**config.mk**
```make
export PLATFORM = ihp-sg13g2
export DESIGN_NAME = array_frame_reader
export DESIGN_NICKNAME = d
export VERILOG_FILES = /design/src/rtl/array_proc_pkg.sv /design/src/rtl/array_store_regs.sv /design/src/rtl/array_frame_reader.sv
export SDC_FILE = /design/constraint.sdc
export NUM_CORES = 1
export LEC_CHECK = 0
export BUFFER_PORTS_ARGS = -buffer_cell sg13g2_buf_4
export CORE_ASPECT_RATIO = 1.1
export CORE_MARGIN = 24
export CORE_UTILIZATION = 56
export DETAILED_ROUTE_END_ITERATION = 7
export GPL_TIMING_DRIVEN = 1
export PLACE_DENSITY = 0.87
export SLEW_MARGIN = 20
export SYNTH_ARGS = -nofsm -noshare
export SYNTH_HDL_FRONTEND = slang
export SYNTH_SLANG_ARGS = --single-unit
export TNS_END_PERCENT = 30
```
**constraint.sdc**
```tcl
create_clock -name clk -period 2.6 [get_ports clk]
set_input_delay 0.13 -clock clk [delete_from_list [all_inputs] [get_ports clk]]
set_output_delay 0.13 -clock clk [all_outputs]
set_load 0.01 [all_outputs]
```
**src/rtl/array_proc_pkg.sv**
```systemverilog
// Shared definitions for the byte-array writer/reader pair.
// Holds the FSM state encoding and the default word width and frame depth,
// so both sides of the array agree on them.
package array_proc_pkg;

  localparam int DATA_W_DEF = 8;
  localparam int DEPTH_DEF  = 8;

  typedef enum logic {
    ST_FILL  = 1'b0,
    ST_DRAIN = 1'b1
  } state_t;

endpackage

```
**src/rtl/array_store_regs.sv**
```systemverilog
// DEPTH x DATA_W register array used as the frame buffer.
// Ports:
//   clk    in  rising-edge clock
//   we     in  write enable
//   waddr  in  write address
//   wdata  in  write word
//   raddr  in  read address (asynchronous read)
//   rdata  out word at raddr, combinational
// Contents are deliberately not reset; the reader never exposes a location
// before it has been written in the current frame.
module array_store_regs
  import array_proc_pkg::*;
#(
  parameter int DATA_W = DATA_W_DEF,
  parameter int DEPTH  = DEPTH_DEF,
  localparam int ADDR_W = $clog2(DEPTH)
) (
  input  logic              clk,
  input  logic              we,
  input  logic [ADDR_W-1:0] waddr,
  input  logic [DATA_W-1:0] wdata,
  input  logic [ADDR_W-1:0] raddr,
  output logic [DATA_W-1:0] rdata
);

  logic [DATA_W-1:0] mem_q [DEPTH];

  // Single write port into the register array.
  always_ff @(posedge clk) begin
    if (we) begin
      mem_q[waddr] <= wdata;
    end
  end

  assign rdata = mem_q[raddr];

endmodule

```
**src/rtl/array_frame_reader.sv**
```systemverilog
// Captures a frame of up to DEPTH words, replays it in write order over a
// valid/ready stream, then publishes the unsigned sum of the frame.
// Ports:
//   clk, rst         clock and asynchronous active-high reset
//   wr_valid/wr_data/wr_ready   write stream (ready only while filling)
//   flush            close a partial frame and start draining it
//   rd_valid/rd_data/rd_ready/rd_last   read stream (valid only while draining)
//   frame_sum        sum of the last fully drained frame
//   frame_sum_valid  one-cycle pulse when frame_sum updates
//   count            unread words held (0..DEPTH)
module array_frame_reader
  import array_proc_pkg::*;
#(
  parameter int DATA_W = DATA_W_DEF,
  parameter int DEPTH  = DEPTH_DEF,
  localparam int ADDR_W = $clog2(DEPTH),
  localparam int SUM_W  = DATA_W + ADDR_W
) (
  input  logic              clk,
  input  logic              rst,
  input  logic              wr_valid,
  input  logic [DATA_W-1:0] wr_data,
  output logic              wr_ready,
  input  logic              flush,
  output logic              rd_valid,
  output logic [DATA_W-1:0] rd_data,
  input  logic              rd_ready,
  output logic              rd_last,
  output logic [SUM_W-1:0]  frame_sum,
  output logic              frame_sum_valid,
  output logic [ADDR_W:0]   count
);

  localparam logic [ADDR_W:0] FULL = (ADDR_W+1)'(DEPTH);

  state_t             state_q, state_d;
  logic [ADDR_W-1:0]  wr_ptr_q, wr_ptr_d;
  logic [ADDR_W-1:0]  rd_ptr_q, rd_ptr_d;
  logic [ADDR_W:0]    frame_len_q, frame_len_d;
  logic [ADDR_W:0]    count_q, count_d;
  logic [SUM_W-1:0]   acc_q, acc_d;
  logic [SUM_W-1:0]   frame_sum_q, frame_sum_d;
  logic               frame_sum_valid_q, frame_sum_valid_d;

  logic               wr_hs;
  logic               rd_hs;
  logic [ADDR_W:0]    count_post;
  logic               mem_we;

  assign wr_ready = (state_q == ST_FILL);
  assign rd_valid = (state_q == ST_DRAIN);
  assign wr_hs    = wr_valid && wr_ready;
  assign rd_hs    = rd_valid && rd_ready;
  assign rd_last  = rd_valid && ({1'b0, rd_ptr_q} == (frame_len_q - (ADDR_W+1)'(1)));

  // Occupancy including a write accepted this cycle; flush decisions use it so
  // a word written together with flush belongs to the closing frame.
  assign count_post = count_q + {{ADDR_W{1'b0}}, wr_hs};

  array_store_regs #(
    .DATA_W (DATA_W),
    .DEPTH  (DEPTH)
  ) u_store (
    .clk    (clk),
    .we     (mem_we),
    .waddr  (wr_ptr_q),
    .wdata  (wr_data),
    .raddr  (rd_ptr_q),
    .rdata  (rd_data)
  );

  // Next-state logic for the fill/drain FSM, pointers and accumulator.
  always_comb begin
    state_d           = state_q;
    wr_ptr_d          = wr_ptr_q;
    rd_ptr_d          = rd_ptr_q;
    frame_len_d       = frame_len_q;
    count_d           = count_q;
    acc_d             = acc_q;
    frame_sum_d       = frame_sum_q;
    frame_sum_valid_d = 1'b0;
    mem_we            = 1'b0;

    case (state_q)
      ST_FILL: begin
        count_d = count_post;
        if (wr_hs) begin
          mem_we   = 1'b1;
          wr_ptr_d = wr_ptr_q + ADDR_W'(1);
          acc_d    = acc_q + SUM_W'(wr_data);
        end else begin
          mem_we   = 1'b0;
        end
        if (wr_hs && (count_post == FULL)) begin
          state_d     = ST_DRAIN;
          frame_len_d = FULL;
        end else if (flush && (count_post != (ADDR_W+1)'(0))) begin
          state_d     = ST_DRAIN;
          frame_len_d = count_post;
        end else begin
          state_d     = ST_FILL;
        end
      end

      ST_DRAIN: begin
        if (rd_hs) begin
          rd_ptr_d = rd_ptr_q + ADDR_W'(1);
          count_d  = count_q - (ADDR_W+1)'(1);
          if (rd_last) begin
            // Frame complete: publish the sum and rearm at address 0.
            frame_sum_d       = acc_q;
            frame_sum_valid_d = 1'b1;
            wr_ptr_d          = {ADDR_W{1'b0}};
            rd_ptr_d          = {ADDR_W{1'b0}};
            acc_d             = {SUM_W{1'b0}};
            frame_len_d       = {(ADDR_W+1){1'b0}};
            state_d           = ST_FILL;
          end else begin
            state_d           = ST_DRAIN;
          end
        end else begin
          state_d = ST_DRAIN;
        end
      end

      default: begin
        state_d = ST_FILL;
      end
    endcase
  end

  // State and datapath registers.
  always_ff @(posedge clk or posedge rst) begin
    if (rst) begin
      state_q           <= ST_FILL;
      wr_ptr_q          <= {ADDR_W{1'b0}};
      rd_ptr_q          <= {ADDR_W{1'b0}};
      frame_len_q       <= {(ADDR_W+1){1'b0}};
      count_q           <= {(ADDR_W+1){1'b0}};
      acc_q             <= {SUM_W{1'b0}};
      frame_sum_q       <= {SUM_W{1'b0}};
      frame_sum_valid_q <= 1'b0;
    end else begin
      state_q           <= state_d;
      wr_ptr_q          <= wr_ptr_d;
      rd_ptr_q          <= rd_ptr_d;
      frame_len_q       <= frame_len_d;
      count_q           <= count_d;
      acc_q             <= acc_d;
      frame_sum_q       <= frame_sum_d;
      frame_sum_valid_q <= frame_sum_valid_d;
    end
  end

  assign frame_sum       = frame_sum_q;
  assign frame_sum_valid = frame_sum_valid_q;
  assign count           = count_q;

endmodule

```
# After elaboration in Yosys (flattened, before gate mapping)
# Memory sizes are Yosys's and may differ from the RTL's.
# Index checks and enable logic that the tools add are counted.
# W data, S select, Z words.
[totals]
wordCells = 60
n_memories = 1
mem_bits_rw = 64
output_inout_bits = 27
register_bits = 38
[op_classes]
bitwise = 1
add_sub_neg = 6
n_eq_ne = 6
reduce_logical = 10
mux = 28
[mem_list]
columns = ["memory", "depth", "width", "rd", "rd_clocked_by_memory_dff", "wr", "line_no", "rtl"]
rows = [
  ["u_store.mem_q", 8, 8, 1, 0, 1, "array_store_regs.sv:26", "logic [DATA_W-1:0] mem_q [DEPTH];"],
]
[op_table]
columns = ["operator", "count"]
rows = [
  ["$mux W11", 3],
  ["$pmux W11 S2", 1],
  ["$mux W4", 5],
  ["$pmux W4 S2", 2],
  ["$mux W3", 4],
  ["$add A11 B8 Y11", 1],
  ["$mux W1", 11],
  ["$reduce_and A3 Y1", 3],
  ["$sub A4 B1 Y4 const B", 2],
  ["$add A3 B1 Y3 const B", 2],
  ["$pmux W3 S2", 1],
  ["$logic_and A1 B1 Y1", 5],
  ["$add A4 B1 Y4", 1],
  ["$eq A3 B4 Y1", 1],
  ["$eq A4 B4 Y1 const B", 1],
  ["$ne A2 B1 Y1 const B", 2],
  ["$reduce_bool A4 Y1", 1],
  ["$ne A3 B1 Y1 const B", 1],
  ["$ne A2 B2 Y1 const B", 1],
  ["$pmux W1 S2", 1],
  ["$reduce_and A2 Y1", 1],
  ["$not A1 Y1", 1],
]

# Logic depth before layout (Yosys ltp)
# Gate-level depths: netlist (run 1).
[depth]
word_depth = 8
mapped_depth = 9
ltp_nobuf = 7

# By module
# Synthesis (run 1) repeated with hierarchy kept, for this count alone.
[unflattened]
hier_cells = 421
hier_area_um2 = 9251.5
[modules_own_cells]
columns = ["mod", "seq_area_each_um2", "cells_each", "area_per_inst_um2", "instances"]
rows = [
  ["array_store_regs", 3135.3, 175, 5370.6, 1],
  ["array_frame_reader", 1861.6, 246, 3880.9, 1],
]

# Worst setup path after synthesis (run 1)
# Ideal clock, no wire load.
[synth_timing]
path_type = "register -> register"
from = "register frame_len_q[1]"
to = "register acc_q[5]"
t_required_ps = 2481
path_stages_with_launch = 9
period_less_slack_ps = 1162
setup_ps = 119
path_buffers = 2
t_arrival_ps = 1044
slack_ps = 1438
path_cell_list = "dfrbpq_1 > xor2_1 > mux2_1 > nand2_1 > or3_1 > buf_2 > buf_4 > mux2_1 > a21o_1"
[synth_between]
elab_chain_cells = 5
[synth_lines]
columns = ["item", "line_no", "rtl"]
rows = [
  ["start, declared", "array_frame_reader.sv:39", "logic [ADDR_W:0] frame_len_q, frame_len_d;"],
  ["start signal, assigned", "array_frame_reader.sv:138", "frame_len_q <= {(ADDR_W+1){1'b0}};"],
  ["start signal, assigned", "array_frame_reader.sv:147", "frame_len_q <= frame_len_d;"],
  ["$sub A4 B1 Y4", "array_frame_reader.sv:54", "assign rd_last = rd_valid && ({1'b0, rd_ptr_q} == (frame_len_q - (ADDR_W+1)'(1)));"],
  ["$eq A3 B4 Y1", "array_frame_reader.sv:54", ""],
  ["$logic_and A1 B1 Y1", "array_frame_reader.sv:54", ""],
  ["$ne A2 B2 Y1 (no line)", "--", ""],
  ["$reduce_and A3 Y1 (no line)", "--", ""],
  ["end signal, assigned", "array_frame_reader.sv:140", "acc_q <= {SUM_W{1'b0}};"],
  ["end, declared", "array_frame_reader.sv:41", "logic [SUM_W-1:0] acc_q, acc_d;"],
]
# Every way passes these cells.
# A chain may end at the register's enable or synchronous reset.

# Worst setup path after layout (run 1)
[layout_timing]
from = "register rd_ptr_q[2]"
to = "output rd_data[3]"
[layout_between]
elab_chain_cells = 1
[layout_lines]
columns = ["item", "line_no", "rtl"]
rows = [
  ["start, declared", "array_frame_reader.sv:38", "logic [ADDR_W-1:0] rd_ptr_q, rd_ptr_d;"],
  ["start signal, assigned", "array_frame_reader.sv:137", "rd_ptr_q <= {ADDR_W{1'b0}};"],
  ["start signal, assigned", "array_frame_reader.sv:146", "rd_ptr_q <= rd_ptr_d;"],
  ["$mem_v2 Z8 W8", "--", ""],
  ["end, declared", "array_frame_reader.sv:26", "output logic [DATA_W-1:0] rd_data,"],
]
# Every way passes these cells.

==> results of run 1 <==
==> through the flow <==
step	util, %	cell area, um2	std cells
after global routing	66.0	10900	565
final	66.0	10900	565
after floorplan	-	10000	504
after global placement	63.2	10400	537
after CTS	66.0	10900	565
after detailed placement	63.2	10400	537
==> cell type report <==
cell class                 instances  area, um2
fill                             712       5600
sequential                       102       5000
multi-input combinational        286       4040
timing repair buffer              75        836
tie                               64        464
clock buffer                      17        392
inverter                          11       67.1
clock inverter                    10       54.4
==> power by group <==
group / switching, mW / internal (mW)
Clock: 0.384 / 0.476
Combinational: 0.477 / 0.724
Sequential: 0.262 / 2.77
==> what timing repair did <==
action / 4_1_cts / 5_1_grt
hold buffers: 1 / 0
endpoints found under the hold margin: 1 / 0
resized for setup: 0 / 0
setup endpoints to repair: 0 / 0
==> logic make-up (layout without fill, tap and decap cells) <==
kind of cell,Yosys count,count (layout),synth area share [%]
buffers and inverters,52,113,5.25
XOR/XNOR,15,15,2.28
multiplexers,107,107,23.7
flip-flops,102,102,52.4
AND/OR/NAND/NOR,106,106,10.0
AO/OA/AOI/OAI,58,58,6.35
other,1,64,0.0760
==> registers in the layout, indices dropped and copies added (netlist names) <==
signal	count
acc_q	11
frame_sum	11
u_store.mem_q	64
count	4
rd_ptr_q	3
wr_ptr_q	3
frame_sum_valid	1
rd_valid	1
frame_len_q	4
==> placed cells by master, fill, tap and decap left out, types with 19 or more instances in the layout <==
cell and n:
nor2_1 20, o21ai_1 25, buf_1 35, dfrbpq_1 102, tiehi 64, buf_4 40
mux2_1 91, inv_1 19
==> critical path, cell delays in order (launching register included) <==
cell and delay [ps]:
dfrbpq_1 290, buf_1 350, mux4_1 310, mux2_1 130
buf_4 80
==> worst paths after layout <==
path | end | depth (start not counted)
max | rd_data[3] | 4
min | acc_q[0] | 4
max reg2reg | wr_ptr_q[1] | 8
min reg2reg | frame_sum[3] | 2
max in group asynchronous | frame_sum[9] | 5
min in group asynchronous | frame_len_q[2] | 2
==> layer usage <==
metal / vias up / part of all wire (%) / global-route usage (%)
Metal1: 1842 / - / -
Metal2: 1668 / 54 / 18.3
Metal3: 124 / 42 / 10.9
Metal4: 0 / 3.8 / 0.337
Metal5: - / 0 / 0
==> Yosys cell counts (4+ instances only) <==
cell type	instances	area (um2)
dfrbpq_1	102	5000
mux2_1	91	1650
o21ai_1	25	227
nor2_1	20	145
buf_1	19	138
mux4_1	16	610
nand2_1	16	116
buf_2	15	136
nor3_1	13	118
a21o_1	12	152
a21oi_1	11	99.8
inv_1	9	49.0
nand2b_1	9	81.6
nand3_1	9	81.6
or2_1	8	72.6
xor2_1	8	116
nand4_1	7	76.2
xnor2_1	7	102
and2_1	6	54.4
a221oi_1	5	72.6
a22oi_1	5	54.2
nor2b_1	4	36.3
==> qor.yml, run 1 <==
die_x_um: 172
ys_types: 35
cts_tree: "built"
finalWeightedCongestion: 0.495
worst_slack_ps: 969
die_h_um: 185
setup_viol: 0
fin_skew_ps: 5.48
antenna_found_initial: 0
drive_gt1_share_pct: 11.0
clock-root-buffer: "buf_4"
synthCells: 441
ir_drop_mv: 5.81
holdCritPathClass: "primary input to register"
violations: "fanout limit"
metal4_length_um: 618
slew_headroom_pct: 73.1
dp.final_hpwl_um: 12000
rows: 35
area_delta_synth_final_pct: 13.7
crit_arrival_ps: 1500
antenna_left: 0
clock_path_buffers: 2
cts.clk_slew.worst_paths_ps: 40
vias_per_cell: 6.43
wl_metal2_um: 8730
critPathRequiredTime_ps: 2470
cts.htree.levels: 4
grt_pass1_wl_um: 25900
cts_setup_buffers: 0
total_power_mw: 5.10
clk_latency_ps: 340
endpoint_kind: "output port"
max-cap-violations: 0
port_buffers: 39
cts_sinks: 102
start_kind: "register"
rsz0062_at_grt: "false"
grt_pass1_vias: 3765
grt-ovfl-total: 0
n_tap_cell: 0
p_leak_nw: 428
crit_start: "rd_ptr_q[2]"
finalHoldViolations: 0
fin_nets: 570
period_needed_ps: 1630
grt_usage_pct: 7.16
die-area_mm2: 0.0319
first_pass_iters: 4
ys_seq_area_share_pct: 52.4
numCtsBuffers: 17
diodes: 0
synth_flop_cell: "dfrbpq_1"
wl_per_cell_um: 28.7
slew_violations: 0
hold_start: "wr_valid"
design.core.area_mm2: 0.0164
syn_avg_cell_area_um2: 21.6
r2r-start: "frame_len_q[0]"
status: "finished with violations"
grt_max_degree: 17
ys_ff_latch: 102
critPathMaxFanout: 8
drt-total-wl_um: 16200
period_share_pct: 62.7
post-place-ws_ps: 1070
power.density_mw_per_mm2: 470
r2r_slack_ps: 1050
yosysWarnings: 1
ios: 40
timing.fmax_mhz: 613
drc: 0
worst_hold_slack_ps: 68.7
drt-initial-drc-count: 223
critPathKind: "register to output port"
dr_total_vias: 3634
netlist_area_mm2: 0.00954
initial_core_util_pct: 58.0
drv_fanout: 1
totalNegativeSetupSlack_ps: 0
wl_metal3_um: 6870
tightest_slew_ps: 674
(Power assumes the default switching activity.)
==> inputs of run 2 (changes only) <==
==> constraint.sdc (replaced) <==
create_clock -name clk -period 1.55 [get_ports clk]
set_input_delay 0.0775 -clock clk [delete_from_list [all_inputs] [get_ports clk]]
set_output_delay 0.0775 -clock clk [all_outputs]
set_load 0.01 [all_outputs]
==> qor.yml, run 2 (synthesized netlist as in run 1, its figures left out) <==
status: "finished with violations"
violations: "fanout limit"
critPathMaxFanout: 7  # -1
area_delta_synth_final_pct: 15.1
die-area_mm2: 0.0319  # unchanged
first_pass_iters: 4  # unchanged
critPathRequiredTime_ps: 1470  # -1000 ps
fin_cells: 577  # +2.1%
r2r_slack_ps: 140  # -910 ps
crit_start: "rd_ptr_q[0]"
grt_max_degree: 17  # unchanged
slew_violations: 0  # unchanged
drive_gt1_share_pct: 13.0  # +2.0 points
critPathKind: "register to output port"
worst_slack_ps: 141  # -829 ps
rsz0062_at_grt: "false"
endpoint_kind: "output port"
grt_usage_pct: 7.02  # -0.14 points
drc: 0  # unchanged
dp.final_hpwl_um: 12100  # +0.80%
cts_tree: "built"
grt_pass1_wl_um: 25400  # -1.9%
clk_latency_ps: 340  # about the same
rows: 35  # unchanged
antenna_left: 0  # unchanged
finalWeightedCongestion: 0.498  # +0.65%
finalHoldViolations: 0  # unchanged
ir_drop_mv: 9.34  # +61%
layout_commonest_cell: "dfrbpq_1"
vias_per_cell: 6.16  # -4.2%
period_share_pct: 90.9
placed_area_mm2: 0.0105  # +0.93%
ios: 40  # unchanged
die_h_um: 185  # unchanged
max-cap-violations: 0  # unchanged
fin_util_pct: 66.8  # +0.82 points
regMostFlops: "u_store.mem_q"
grt-ovfl-total: 0  # unchanged
crit_arrival_ps: 1330  # -170 ps
clock-root-buffer: "buf_4"
diodes: 0  # unchanged
die_x_um: 172  # unchanged
cts_setup_buffers: 0  # unchanged
setup_viol: 0  # unchanged
cts_sinks: 102  # unchanged
wl_per_cell_um: 27.5  # -4.3%
post-place-ws_ps: 177  # -897 ps
grt_pass1_vias: 3734  # -0.82%
layout_common_cells: "dfrbpq_1, mux2_1, tiehi"
n_tap_cell: 0  # unchanged
cts.clk_slew.worst_paths_ps: 40  # about the same
holdCritPathClass: "primary input to register"
drt-initial-drc-count: 172  # -23%
port_buffers: 39  # unchanged
drt-total-wl_um: 15900  # -2.3%
cts.htree.levels: 4  # unchanged
numCtsBuffers: 17  # unchanged
design.core.area_mm2: 0.0164  # unchanged
largest_reg_flops: 64  # unchanged
reg2reg_depth: 8  # unchanged
r2r-start: "frame_len_q[0]"
tightest_slew_ps: 336  # -338 ps
power.density_mw_per_mm2: 780  # +66%
p_leak_nw: 418  # -2.4%
drv_fanout: 1  # unchanged
start_kind: "register"
clock_path_buffers: 2  # unchanged
initial_core_util_pct: 58.0  # unchanged
crit_end: "rd_last"
rr_endpoint: "acc_q[10]"
antenna_found_initial: 0  # unchanged
dp_cells: 548  # +2.0%
total_power_mw: 8.57  # +68%
dr_total_vias: 3554  # -2.2%
timing.fmax_mhz: 709
period_needed_ps: 1410
fin_nets: 582  # +2.1%
totalNegativeSetupSlack_ps: 0  # unchanged
fin_skew_ps: 5.69  # +0.209 ps
final_area_mm2: 0.0110  # +1.2%
worst_hold_slack_ps: 26.9  # -41.8 ps
slew_headroom_pct: 86.6  # +13 points
[run 2: final cells by class]
class | instances | area (um2)
clock inverter | 10 | 54.4
inverter | 11 | 67.1
fill | 727 | 5460
clock buffer | 17 | 392
sequential | 102 | 5000
timing repair buffer | 87 | 971
multi-input combinational | 286 | 4040
tie | 64 | 464
[run 2: how the worst min path moves through the flow]
| stage | from | end | slack (ps) | depth (start not counted) |
|---|---|---|---|---|
| after CTS | rst | count[3] | 4 | 2 |
| after global placement | rd_ready | rd_ptr_q[2] | 240 | 2 |
| final | flush | rd_valid | 30 | 4 |
| after floorplan | rd_ready | rd_ptr_q[2] | 150 | 1 |
| after global routing | wr_data[0] | acc_q[0] | 0.3 | 4 |
| after detailed placement | rd_ready | rd_ptr_q[2] | 250 | 2 |
[run 2: metal layers]
layer	up-vias	global-route usage, %	wire (um)
Metal1	1865	-	-
Metal2	1622	18.0	8790
Metal3	67	10.8	6760
Metal4	0	0.0702	312
Metal5	-	0	0
[run 2: critical path, cell delays in order (launching register included)]
cell and delay (ps):
dfrbpq_1 280, nor2b_1 140, mux2_1 100, nand2_1 80
nor2_1 220, buf_4 170
[run 2: report_power, final]
part	internal [mW]	switching, mW
logic	1.23	0.795
registers	4.65	0.442
clock network	0.799	0.645
total	6.69	1.88
[run 2: repair_timing]
action	in CTS	in global routing
setup endpoints to repair	7	8
resized for setup	3	3
endpoints found under the hold margin	2	2
hold buffers	1	1
==> inputs of run 3 (changes only) <==
--- a/config.mk
+++ b/config.mk
@@ -7,7 +7,7 @@
 export LEC_CHECK = 0
 export BUFFER_PORTS_ARGS = -buffer_cell sg13g2_buf_4
 export CORE_ASPECT_RATIO = 1.1
-export CORE_MARGIN = 24
+export CORE_MARGIN = 20
 export CORE_UTILIZATION = 56
 export DETAILED_ROUTE_END_ITERATION = 7
 export GPL_TIMING_DRIVEN = 1
==> qor.yml, run 3 (synthesized netlist as in run 1, its figures left out) <==
status: "finished with violations"
violations: "fanout limit"
crit_arrival_ps: 1340  # about the same
layout_common_cells: "dfrbpq_1, mux2_1, tiehi"
clock_path_buffers: 2  # unchanged
crit_end: "rd_data[6]"
power.density_mw_per_mm2: 778  # -0.30%
port_buffers: 39  # unchanged
rr_endpoint: "acc_q[10]"
num-fill-cells: 748  # +2.9%
wl_metal3_um: 6560  # -2.8%
antenna_found_initial: 0  # unchanged
dp_cells: 547  # -0.18%
finalWeightedCongestion: 0.505  # +1.4%
die-area_mm2: 0.0291  # -8.8%
die_x_um: 164  # -4.6%
path_cells: "buf_4 > buf_4 > mux4_1 > mux2_1 > buf_4"
cts.htree.levels: 4  # unchanged
critPathMaxFanout: 6  # -1
drt-total-wl_um: 15500  # -2.2%
p_sw_mw: 1.86  # -1.1%
worst_slack_ps: 131  # -9.55 ps
crit_start: "rd_ptr_q[0]"
critPathRequiredTime_ps: 1470  # about the same
path_common_cell: "buf_4"
power_frac_clock_pct: 16.7  # -0.2 points
slew_violations: 0  # unchanged
grt_pass1_wl_um: 24500  # -3.5%
cpLargestDelayFamily: "buffers and inverters"
crit_path_top_delay_cell: "dfrbpq_1"
power_frac_seq_pct: 59.5  # about the same
tightest_slew_ps: 334  # -2.16 ps
timing.fmax_mhz: 705  # -0.67%
grt_pass1_vias: 3720  # -0.37%
totalNegativeSetupSlack_ps: 0  # unchanged
grt_usage_pct: 7.39  # +0.37 points
dp.final_hpwl_um: 11600  # -4.1%
fin_util_pct: 67.1  # +0.36 points
r2r-start: "acc_q[1]"
clk_latency_ps: 340  # about the same
holdCritPathClass: "primary input to register"
ios: 40  # unchanged
diodes: 0  # unchanged
max-cap-violations: 0  # unchanged
dr_total_vias: 3563  # +0.25%
wl_per_cell_um: 26.9  # -2.0%
cts_tree: "built"
antenna_left: 0  # unchanged
clock-root-buffer: "buf_4"
metal4_length_um: 297  # -4.8%
vias_per_cell: 6.19  # +0.43%
slew_headroom_pct: 86.7  # about the same
design.core.area_mm2: 0.0164  # -0.39%
whs_path_depth: 4  # unchanged
drv_fanout: 1  # unchanged
drive_gt1_share_pct: 13.7  # +0.72 points
r2r_slack_ps: 140  # about the same
wl_metal2_um: 8650  # -1.6%
max_stage_delay_ps: 240  # -40 ps
reg2reg_depth: 6  # -2
finalHoldViolations: 0  # unchanged
ir_drop_mv: 11.5  # +23%
post-place-ws_ps: 102  # -74.7 ps
cts_sinks: 102  # unchanged
seq_area_mm2: 0.00500  # unchanged
numCtsBuffers: 17  # unchanged
critPathKind: "register to output port"
drt-initial-drc-count: 213  # +24%
start_kind: "register"
grt-ovfl-total: 0  # unchanged
crit_cells: 5  # unchanged
fin_skew_ps: 7.51  # +1.83 ps
cts.clk_slew.worst_paths_ps: 40  # about the same
regMostFlops: "u_store.mem_q"
endpoint_kind: "output port"
rsz0062_at_grt: "false"
multi_input_area_mm2: 0.00404  # about the same
drc: 0  # unchanged
largest_reg_flops: 64  # unchanged
combPwrFrac_pct: 23.8  # about the same
period_needed_ps: 1420  # +9.55 ps
first_pass_iters: 4  # unchanged
setup_viol: 0  # unchanged
n_tap_cell: 0  # unchanged
period_share_pct: 91.6  # +0.62 points
fin_nets: 581  # -0.17%
fin_cells: 576  # -0.17%
die_h_um: 177  # -4.3%
intPower_mw: 6.69  # +0.10%
p_sw_share_pct: 21.8  # -0.20 points
area_delta_synth_final_pct: 15.3
grt_max_degree: 17  # unchanged
layout_commonest_cell: "dfrbpq_1"
path_buf_inv: 3  # +2
initial_core_util_pct: 58.3  # +0.22 points
rows: 35  # unchanged
p_leak_nw: 409  # -2.1%
## run 3: repair_timing
action / CTS / global route
endpoints found under the setup margin: 8 / 14
hold buffers: 1 / 1
resized for setup: 5 / 5
hold endpoints to repair: 2 / 3
setup buffers: 0 / 0
## run 3: metrics by stage
step	instance area [um2]	total power, mW	hold slack (ps)
global placement	10500	7.03	244
CTS	11000	8.56	0.801
detailed placement	10500	7.13	250
floorplan	10000	6.57	151
finish	11000	8.55	25.2
global route	11000	8.90	26.0
## run 3: metal layers
layer / part of all wire [%] / up-vias / track usage [%]
Metal5: 0 / - / 0
Metal4: 1.9 / 0 / 0.0777
Metal3: 42 / 76 / 11.4
Metal2: 56 / 1621 / 18.9
Metal1: - / 1866 / -
## run 3: area by class of cell
type,instances,area share (%)
clock buffers,17,3.56
clock inverters,10,0.495
inverters,11,0.610
multi-input cells,286,36.7
flip-flops and latches,102,45.4
tie cells,64,4.22
repair buffers,86,8.96
## run 3: worst min-delay path, stage by stage
cell and delay, ps:
buf_4 70, nand3b_1 40, a21oi_1 50, a21o_1 80
## run 3: power groups by stage
stage | registers (mW) | logic (mW) | clock network, mW
finish | 5.09 | 2.03 | 1.43
detailed placement | 5.13 | 2.00 | 0
floorplan | 4.93 | 1.65 | 0
global route | 5.16 | 2.19 | 1.55
CTS | 5.09 | 2.02 | 1.45
global placement | 5.07 | 1.95 | 0
## run 3: how the worst min path moves through the flow
stage,startpoint,end,slack (ps)
2_1_floorplan,rd_ready,rd_ptr_q[2],150
3_3_place_gp,rd_ready,rd_ptr_q[2],240
3_5_place_dp,rd_ready,rd_ptr_q[2],250
4_1_cts,rst,count[3],0.8
5_1_grt,flush,rd_valid,30
6_report,wr_data[0],acc_q[0],30
